==> src/rtl/ula_pkg.sv <==
//==============================================================================
// Module      : ula_pkg
// Description : Shared opcodes, FSM states and default widths for ula_controle.
// Revision    : 1.0 - initial release
//==============================================================================
`default_nettype none

package ula_pkg;

    localparam int LARGURA_PADRAO = 8;
    localparam int NREGS_PADRAO   = 4;

    localparam logic [1:0] OP_SOMA_U = 2'd0;
    localparam logic [1:0] OP_SOMA_S = 2'd1;
    localparam logic [1:0] OP_MULT_S = 2'd2;
    localparam logic [1:0] OP_RESERV = 2'd3;

    typedef enum logic [1:0] {
        OCIOSO   = 2'd0,
        EMITE    = 2'd1,
        RESPOSTA = 2'd2
    } estado_t;

endpackage : ula_pkg

`default_nettype wire

==> src/rtl/banco_regs.sv <==
//==============================================================================
// Module      : banco_regs
// Description : Operand register bank, one write port, two combinational reads.
// Revision    : 1.0 - initial release
//==============================================================================
`default_nettype none

module banco_regs #(
    parameter int LARGURA = 8,
    parameter int NREGS   = 4
) (
    input  logic                       clk,
    input  logic                       reset,
    input  logic                       we_i,
    input  logic [$clog2(NREGS)-1:0]   wa_i,
    input  logic [LARGURA-1:0]         wd_i,
    input  logic [$clog2(NREGS)-1:0]   ra1_i,
    output logic [LARGURA-1:0]         rd1_o,
    input  logic [$clog2(NREGS)-1:0]   ra2_i,
    output logic [LARGURA-1:0]         rd2_o
);

    logic [LARGURA-1:0] regs_q [NREGS];

    always_ff @(posedge clk) begin
        if (reset) begin
            for (int i = 0; i < NREGS; i++) begin
                regs_q[i] <= '0;
            end
        end else if (we_i) begin
            regs_q[wa_i] <= wd_i;
        end
    end

    assign rd1_o = regs_q[ra1_i];
    assign rd2_o = regs_q[ra2_i];

endmodule : banco_regs

`default_nettype wire

==> src/rtl/ula_controle.sv <==
//==============================================================================
// Module      : ula_controle
// Description : Issues instructions to the combinational ULA, writes results
//               back into the operand bank and returns them on a response port.
// Revision    : 1.0 - initial release
//==============================================================================
`default_nettype none

module ula_controle
    import ula_pkg::*;
#(
    parameter int LARGURA = LARGURA_PADRAO,
    parameter int NREGS   = NREGS_PADRAO
) (
    input  logic                       clk,
    input  logic                       reset,
    input  logic                       instr_valid,
    output logic                       instr_ready,
    input  logic                       instr_tipo,
    input  logic [1:0]                 instr_op,
    input  logic [$clog2(NREGS)-1:0]   instr_rd,
    input  logic [$clog2(NREGS)-1:0]   instr_rs1,
    input  logic [$clog2(NREGS)-1:0]   instr_rs2,
    input  logic [LARGURA-1:0]         instr_imm,
    output logic [1:0]                 Operacao,
    output logic [LARGURA-1:0]         in1,
    output logic [LARGURA-1:0]         in2,
    input  logic [LARGURA-1:0]         saida,
    input  logic                       saida_comp,
    output logic                       resp_valid,
    input  logic                       resp_ready,
    output logic [LARGURA-1:0]         resp_dado,
    output logic                       resp_comp,
    output logic                       resp_erro
);

    localparam int AW = $clog2(NREGS);

    estado_t            estado_q, estado_d;
    logic [1:0]         operacao_q, operacao_d;
    logic [LARGURA-1:0] in1_q, in1_d;
    logic [LARGURA-1:0] in2_q, in2_d;
    logic [AW-1:0]      rd_q, rd_d;
    logic [LARGURA-1:0] dado_q, dado_d;
    logic               comp_q, comp_d;
    logic               erro_q, erro_d;

    logic               w_we;
    logic [AW-1:0]      w_wa;
    logic [LARGURA-1:0] w_wd;
    logic [LARGURA-1:0] w_rdata1;
    logic [LARGURA-1:0] w_rdata2;

    banco_regs #(
        .LARGURA (LARGURA),
        .NREGS   (NREGS)
    ) u_banco (
        .clk   (clk),
        .reset (reset),
        .we_i  (w_we),
        .wa_i  (w_wa),
        .wd_i  (w_wd),
        .ra1_i (instr_rs1),
        .rd1_o (w_rdata1),
        .ra2_i (instr_rs2),
        .rd2_o (w_rdata2)
    );

    always_ff @(posedge clk) begin
        if (reset) begin
            estado_q   <= OCIOSO;
            operacao_q <= '0;
            in1_q      <= '0;
            in2_q      <= '0;
            rd_q       <= '0;
            dado_q     <= '0;
            comp_q     <= 1'b0;
            erro_q     <= 1'b0;
        end else begin
            estado_q   <= estado_d;
            operacao_q <= operacao_d;
            in1_q      <= in1_d;
            in2_q      <= in2_d;
            rd_q       <= rd_d;
            dado_q     <= dado_d;
            comp_q     <= comp_d;
            erro_q     <= erro_d;
        end
    end

    always_comb begin
        estado_d   = estado_q;
        operacao_d = operacao_q;
        in1_d      = in1_q;
        in2_d      = in2_q;
        rd_d       = rd_q;
        dado_d     = dado_q;
        comp_d     = comp_q;
        erro_d     = erro_q;
        w_we       = 1'b0;
        w_wa       = instr_rd;
        w_wd       = instr_imm;

        case (estado_q)
            OCIOSO: begin
                if (instr_valid) begin
                    if (instr_tipo) begin
                        w_we     = 1'b1;
                        dado_d   = instr_imm;
                        comp_d   = 1'b0;
                        erro_d   = 1'b0;
                        estado_d = RESPOSTA;
                    end else if (instr_op == OP_RESERV) begin
                        dado_d   = '0;
                        comp_d   = 1'b0;
                        erro_d   = 1'b1;
                        estado_d = RESPOSTA;
                    end else begin
                        // Operands are sampled here, so rd may alias rs1/rs2.
                        operacao_d = instr_op;
                        in1_d      = w_rdata1;
                        in2_d      = w_rdata2;
                        rd_d       = instr_rd;
                        estado_d   = EMITE;
                    end
                end
            end
            EMITE: begin
                w_we     = 1'b1;
                w_wa     = rd_q;
                w_wd     = saida;
                dado_d   = saida;
                comp_d   = saida_comp;
                erro_d   = 1'b0;
                estado_d = RESPOSTA;
            end
            RESPOSTA: begin
                if (resp_ready) begin
                    estado_d = OCIOSO;
                end
            end
            default: begin
                estado_d = OCIOSO;
            end
        endcase
    end

    assign instr_ready = (estado_q == OCIOSO);
    assign resp_valid  = (estado_q == RESPOSTA);
    assign Operacao    = operacao_q;
    assign in1         = in1_q;
    assign in2         = in2_q;
    assign resp_dado   = dado_q;
    assign resp_comp   = comp_q;
    assign resp_erro   = erro_q;

endmodule : ula_controle

`default_nettype wire

==> config.mk <==
export PLATFORM = ihp-sg13g2
export DESIGN_NAME = ula_controle
export DESIGN_NICKNAME = d
export VERILOG_FILES = /design/src/rtl/ula_pkg.sv /design/src/rtl/banco_regs.sv /design/src/rtl/ula_controle.sv
export SDC_FILE = /design/constraint.sdc
export NUM_CORES = 1
export LEC_CHECK = 0
export ABC_AREA = 1
export BUFFER_PORTS_ARGS = -buffer_cell sg13g2_buf_2
export CAP_MARGIN = 0
export CORE_ASPECT_RATIO = 1.75
export CORE_MARGIN = 25
export CORE_UTILIZATION = 45
export DETAILED_ROUTE_END_ITERATION = 6
export PLACE_DENSITY = 0.74
export RECOVER_POWER = 50
export SYNTH_ARGS = -nofsm -noshare
export SYNTH_HDL_FRONTEND = slang
export SYNTH_SLANG_ARGS = --single-unit
==> constraint.sdc <==
create_clock -name clk -period 2 [get_ports clk]
set_input_delay 0.3 -clock clk [delete_from_list [all_inputs] [get_ports clk]]
set_output_delay 0.3 -clock clk [all_outputs]
set_load 0.05 [all_outputs]
; ---- After elaboration in Yosys (flattened, before gate mapping)
; Memory sizes are Yosys's and may differ from the RTL's. A register that Yosys moved wholly into a read port is not among the register bits.
; Index checks and enable logic that the tools add are counted.
[classes]
n_mux = 30
bitwise = 2
n_reduce_logical = 6
eq_ne = 6
[ops]
columns = op, n
row1 = 8-bit 2-to-1 mux, 5
row2 = 8-bit case mux with 2 select lines, 1
row3 = 1-bit 2-to-1 mux, 14
row4 = 2-bit 2-to-1 mux, 6
row5 = 8-bit OR reduction, 1
row6 = 1-bit case mux with 2 select lines, 3
row7 = 2-bit case mux with 3 select lines, 1
row8 = "2-bit equality test, second input constant", 2
row9 = 4-bit AND reduction, 1
row10 = "3-bit by 1-bit inequality test with 1-bit output, second input constant", 1
row11 = 3-bit AND reduction, 1
row12 = "2-bit by 1-bit equality test with 1-bit output, second input constant", 1
row13 = 2-bit zero test, 1
row14 = "2-bit by 1-bit inequality test with 1-bit output, second input constant", 1
row15 = "2-bit inequality test, second input constant", 1
row16 = 1-bit inverter, 2
row17 = 2-bit AND reduction, 1
row18 = 2-bit nonzero test, 1
[totals]
inputBits = 30
out_inout_bits = 30
mem_bits_rw = 32
reg_bits = 16
memories = 1
[mem_list]
columns = name, words, word_bits, rd, rd_clocked_by_memory_dff, wr, line
row1 = u_banco.regs_q, 4, 8, 2, 2, 4, banco_regs.sv:23  ; logic [LARGURA-1:0] regs_q [NREGS];

; ---- Longest topological paths before layout
; Gate-level depths: netlist of run 1.
[logic_depth]
depth_word = 8
ltp_mapped = 10

; ---- Hierarchy
; A second synthesis of run 1 with hierarchy kept.
[unflattened]
hier_cells = 439
area_unflattened_um2 = 6645.5
[modules_own_cells]
columns = module, n_inst, seq_area_each_um2, area_per_inst_um2, cells_each
row1 = banco_regs, 1, 1567.6, 3477.6, 241
row2 = ula_controle, 1, 1567.6, 3167.9, 198

; ---- Worst setup path after synthesis of run 1
; OpenSTA, ideal clock, no wires.
[synth_path]
kind = register -> register
startpoint = register estado_q[1]
endpoint = register comp_q (netlist: resp_comp)
stages_incl_launch_ff = 8
n_path_buf = 2
path_slack_ps = 917
setup_ps = 126
t_arrival_ps = 957
cell_sequence = dfrbpq_1 -> nor2_2 -> nand3_1 -> buf_2 -> nand2_1 -> buf_2 -> nand2_1 -> a21oi_1
[synth_between]
elab_chain_len = 3
elab_cells_between_ends = 7
classes_between = eq/ne (3) / mux (1) / reduce/logical (3)
[synth_rtl]
columns = item, line
row1 = "start, declared", ula_controle.sv:39  ; estado_t estado_q, estado_d;
row2 = "start signal, assigned", ula_controle.sv:80  ; estado_q <= estado_d;
row3 = 2-bit zero test (*), n/a
row4 = net instr_ready, ula_controle.sv:18  ; output logic instr_ready,
row5 = "3-bit by 1-bit inequality test with 1-bit output (no source line), or another cell as far along", n/a
row6 = 3-bit AND reduction (no source line), n/a
row7 = "end signal, assigned", ula_controle.sv:86  ; comp_q <= comp_d;
row8 = "end, declared", ula_controle.sv:45  ; logic comp_q, comp_d;
; Mark *: on every way through the listed nets, which the timed path passes. The rest lies on a longest branch.
; A chain may end at the register's enable or synchronous reset.

==> metrics, run 1 <==
max cap viols=0; cell count along the critical path=8; IO Count=60; Die W=140.2 um; # port buffers=59; worst hold start=saida_comp; initial drt markers=183; worst slew pin tran=343.4 ps; ant diodes=0; first-pass GRT wire length=20600 um; CP arrival=1520 ps; core area=13910 um^2; # H-tree levels=4; Finished Layout Cells=625; Congestion Overflow GR=0; Buf/Inv on CP=4; top post-synthesis cells by area=dfrbpq_1 49%, nand2_1 11%, nor2_1 8.6%, o21ai_1 8.5%, nand3_1 5.0%; final hold violations=0; FMAX=741.8 MHz; pin count of the biggest net entering global routing=17; Setup crit start kind=flop; Area Growth Syn to Fin=27.14%; Fin Setup TNS=0 ps; Hold Crit Depth=3; most used flip-flop cell after synthesis=dfrbpq_1; CP top delay family=buffers and inverters; CP max stage cell=nand2_1; Tot Pwr=3844 uW; initial antenna violation count=0; Metal4 Wirelength=422 um; Mapped Area=6412 um^2; cell count after synthesis=473; fraction of layout cells with a size suffix above 1=9.600%; Cell Chain, Critical Path=inv_1 -> nand2_1 -> buf_2 -> buf_1 -> o21ai_1 -> inv_1 -> nand2_1 -> nand2_1; Inst Count DP=608; Critical path origin=estado_q[1]; R2R Setup Slk=650 ps; post-synth top area share=48.90%; Hold Crit Class=in -> reg; DIE HEIGHT=207.9 um; Final Skew=12.66 ps; Metal3 wire len=5138 um; Synth warnings=1; worst-skew pair later-pin latency=300 ps; Starting Density=46.09%; final net count=657; Leak=0.3981 uW; clk root buf=buf_8; routability cong.=0.5225; Synth cell types=20; Overall Global Routing Usage=6.473%; failing checks=fanout limit; Total Routed Length=13000 um; hold endpoint=resp_comp; WS Path Type=reg -> reg; Post-route DRC=0; final setup vio count=0; detailed placement HPWL=10750 um; number of synthesized register bits=64; CP max stage delay=200 ps; fin crit period=1348 ps; CP dominant cell by count=nand2_1; hold buffer count at CTS=0; CTS resizes=0; n_taps=0; first drt pass iteration count=4; Rows=41; Slew Viols, Final=0; Post CTS Setup Buffer Count=0; Max Root-Sink Buffers=2; maximum VDD drop=4.793 mV; wire per inst=20.79 um; vias in the first global route=3213; R2R cell count=8; slew margin rel.=86.30%; Critical Path RT=2170 ps; RR Startpoint=estado_q[1]; CTS tree=done; Via density=5.381; Die ar.=29160 um^2; Seq/Total Area, Yosys=48.90%; slack of the critical path=652.0 ps; RSZ-0062 raised after global routing=no; post-route ant nets=0; Post-Syn Area per Cell=13.56 um^2; element type at the critical path end=flop; CTS Sinks=64; R2R Path End=u_banco.regs_q[0][4]; CTS clk-pin slew, worst paths=30 ps; Tcrit/Tclk final=67.40%; status=finished, violations left; Metal2 wire length=7434 um; most used standard cell by instance count after synthesis=nand2_1; Post-synth top cells=96 x nand2_1, 76 x nor2_1, 64 x dfrbpq_1; Power Dens Cells=471.5 nW/um^2; max-fanout violation count=1; Num CTS Buffers=17; crit-path max FO=8; Yosys top cell by area=dfrbpq_1; dpl ws=628.9 ps; routed vias=3363
==> per-layer routing <==
metal	part of all wire [%]	vias to the layer above	track usage, %
Metal5	0	-	0
Metal4	3.2	0	0
Metal3	40	79	8.832
Metal2	57	1468	18.26
Metal1	-	1816	-
==> how the worst max path moves through the flow <==
stage / to
finish: u_banco.regs_q[0][4]
floorplan: resp_comp
CTS: u_banco.regs_q[3][3]
global placement: in1[5]
global route: u_banco.regs_q[0][4]
detailed placement: u_banco.regs_q[0][2]
==> placed cells by master, fill, tap and decap left out, types with 3 or more instances in the layout <==
master	instances
nor2_1	77
nand3_1	35
nand2_1	97
a21oi_1	32
inv_1	39
buf_2	30
buf_16	16
o21ai_1	60
nand2b_1	19
dfrbpq_1	64
tiehi	64
inv_4	3
buf_1	66
nand2_2	7
nor3_1	10
==> report_power, final <==
part           switching [uW]  total [uW]  internal, uW
registers                26.0        1850          1820
logic                     247         349           102
clock network             449        1640          1190
total                     723        3840          3120
==> cells by family (layout without fill, tap and decap cells) <==
| logic type | after synthesis | count (layout) | share of synthesized area (%) |
|---|---|---|---|
| DFF | 64 | 64 | 48.90 |
| buffers and inverters | 67 | 156 | 7.216 |
| and+or+nand+nor | 248 | 248 | 30.53 |
| AOI/OAI and AO/OA | 93 | 93 | 13.24 |
| other | 1 | 64 | 0.1132 |
==> stage by stage <==
| stage | hold WS, ps | area [um^2] | utilization, % |
|---|---|---|---|
| global route | 185.8 | 8152 | 58.60 |
| CTS | 176.1 | 8219 | 59.08 |
| floorplan | 266.0 | 6869 | - |
| finish | 194.3 | 8152 | 58.60 |
| global placement | 275.4 | 7470 | 53.70 |
| detailed placement | 277.3 | 7470 | 53.70 |
==> area by class of cell <==
type / count / area (um^2)
Sequential cell: 64 / 3135
Tie cell: 64 / 464.5
Clock buffer: 17 / 749.3
Inverter: 43 / 252.2
Multi-Input combinational cell: 341 / 2800
Timing Repair Buffer: 96 / 751.2
Fill cell: 807 / 5759
==> sequential cells by signal (all words and copies together) (netlist names), 2 cells and up <==
register        cells
u_banco.regs_q     32
in1                 8
in2                 8
resp_dado           8
Operacao            2
estado_q            2
rd_q                2
==> tightest hold or removal path: stages <==
cell     delay, ps
buf_2           60
nand2_1         40
a21oi_1         60
Note: power is estimated with default switching activity, not from simulation.
==> inputs of run 2 (changes only) <==
Settings changed: PLACE_DENSITY 0.74 to 0.76.
Clock period 2 ns to 1.2 ns, I/O delays scaled along.
==> run 2 against run 1 <==
- the run still ends with fanout limit unresolved
- design area rose by 1.1%
- routed wire length rose by 1.9%
- cell count rose by 0.80%
- clock skew fell by 3.5 ps
- register-to-register slack got worse by 530 ps
==> metrics, run 2 (same netlist as run 1, synthesis figures left out) <==
status=finished, violations left; failing checks=fanout limit; Metal2 wire length=7513 um (+1.1%); most frequent cells in the layout=96 x nand2_1, 76 x nor2_1, 64 x tiehi; first-pass GRT wire length=21030 um (+2.1%); Max Root-Sink Buffers=2 (unchanged); Rows=41 (unchanged); post-route ant nets=0 (unchanged); initial drt markers=182 (-0.55%); n_taps=0 (unchanged); RSZ-0062 raised after global routing=no; Die W=140.2 um (unchanged); Via density=5.452 (+1.3%); Finished Layout Cells=630 (+0.80%); Power Dens Cells=777.7 nW/um^2 (+65%); Critical path origin=estado_q[1]; core area=13910 um^2 (unchanged); RR Startpoint=estado_q[1]; final hold violations=0 (unchanged); R2R cell count=8 (unchanged); Die ar.=29160 um^2 (unchanged); # H-tree levels=4 (unchanged); Fin Setup TNS=0 ps (unchanged); Starting Density=46.09% (unchanged); FMAX=926.9 MHz (+25%); max cap viols=0 (unchanged); Tcrit/Tclk final=89.91% (+23 points); Inst Count DP=613 (+0.82%); element type at the critical path end=flop; vias in the first global route=3332 (+3.7%); Critical Path RT=1370 ps (-800 ps); fraction of layout cells with a size suffix above 1=12.06% (+2.5 points); Hold WS=74.87 ps (-119.4 ps); R2R Path End=u_banco.regs_q[0][4]; max FFs per register=32 (unchanged); routability cong.=0.5260 (+0.67%); CTS clk-pin slew, worst paths=30 ps (about the same); Metal4 Wirelength=861 um (+100%); detailed placement HPWL=10830 um (+0.79%); WS Path Type=reg -> reg; Final Cell Area=8239 um^2 (+1.1%); Final Skew=9.135 ps (-3.527 ps); most common cell after layout, fill and taps aside=nand2_1; # port buffers=59 (unchanged); Total Routed Length=13240 um (+1.9%); Num CTS Buffers=17 (unchanged); CP arrival=1250 ps (-270 ps); worst-skew pair later-pin latency=290 ps (about the same); end point of the critical path=u_banco.regs_q[0][4]; largest reg by FF count=u_banco.regs_q; Overall Global Routing Usage=6.602% (+0.13 points); final setup vio count=0 (unchanged); Slew Viols, Final=0 (unchanged); Congestion Overflow GR=0 (unchanged); slew margin rel.=86.49% (+0.19 points); pin count of the biggest net entering global routing=17 (unchanged); worst slew pin tran=338.7 ps (-4.680 ps); Post-route DRC=0 (unchanged); final net count=662 (+0.76%); clk root buf=buf_8; Leak=0.3939 uW (-1.1%); Setup crit start kind=flop; Metal3 wire len=4863 um (-5.4%); Placed Area=7542 um^2 (+0.97%); initial antenna violation count=0 (unchanged); hold buffer count at CTS=0 (unchanged); ant diodes=0 (unchanged); maximum VDD drop=7.578 mV (+58%); IO Count=60 (unchanged); CTS Sinks=64 (unchanged); wire per inst=21.01 um (+1.1%); routed vias=3435 (+2.1%); crit-path max FO=8 (unchanged); R2R Setup Slk=120 ps (-530 ps); DIE HEIGHT=207.9 um (unchanged); fin crit period=1079 ps (-269.1 ps); max-fanout violation count=1 (unchanged); CTS tree=done; first drt pass iteration count=4 (unchanged); Hold Crit Class=in -> reg; Area Growth Syn to Fin=28.49%
-- run 2: layout make-up --
type | instances | area [um^2]
repair buffers | 101 | 820.1
inverters | 43 | 259.5
clock buffers | 17 | 749.3
fillers | 792 | 5672
multi-input cells | 341 | 2807
tie cells | 64 | 464.5
flip-flops and latches | 64 | 3139
-- run 2: worst min-delay path by stage --
stage / slack [ps] / to / from / cells after the start
global route: 60 / resp_comp / saida_comp / 3
detailed placement: 280 / Operacao[0] / Operacao[0] / 2
CTS: 60 / resp_comp / saida_comp / 3
global placement: 280 / Operacao[1] / Operacao[1] / 2
finish: 70 / resp_comp / saida_comp / 3
floorplan: 240 / resp_dado[7] / reset / 1
-- run 2: per-layer routing --
layer   vias to the layer above  GRT usage (%)  part of all wire (%)
Metal1                     1823              -                     -
Metal2                     1479          19.20                    57
Metal3                      133          8.564                    37
Metal4                        0        0.01617                   6.5
Metal5                        -              0                     0
-- run 2: power by group --
part / switching, uW / internal, uW
registers: 44.9 / 3040
clock network: 736 / 1990
logic: 416 / 179
-- run 2: worst max-delay path, cell delays in order (launching register included) --
cell and delay [ps]:
dfrbpq_2 200, inv_4 40, nand2_2 80, buf_8 110
buf_2 110, o21ai_1 180, inv_1 100, nand2_1 70
nand2_1 60
-- run 2: timing repair --
item | CTS | global route
gates resized for setup | 0 | 5
setup endpoints to repair | 0 | 15
setup buffers | 0 | 0
-- run 2: through the flow --
step	total power, uW	utilization [%]	worst slack, ps
after floorplan	3521	-	117.0
after global placement	3707	54.22	78.12
after detailed placement	3722	54.22	66.98
after CTS	6469	59.61	54.23
after global routing	6604	59.23	20.85
final	6408	59.23	121.1
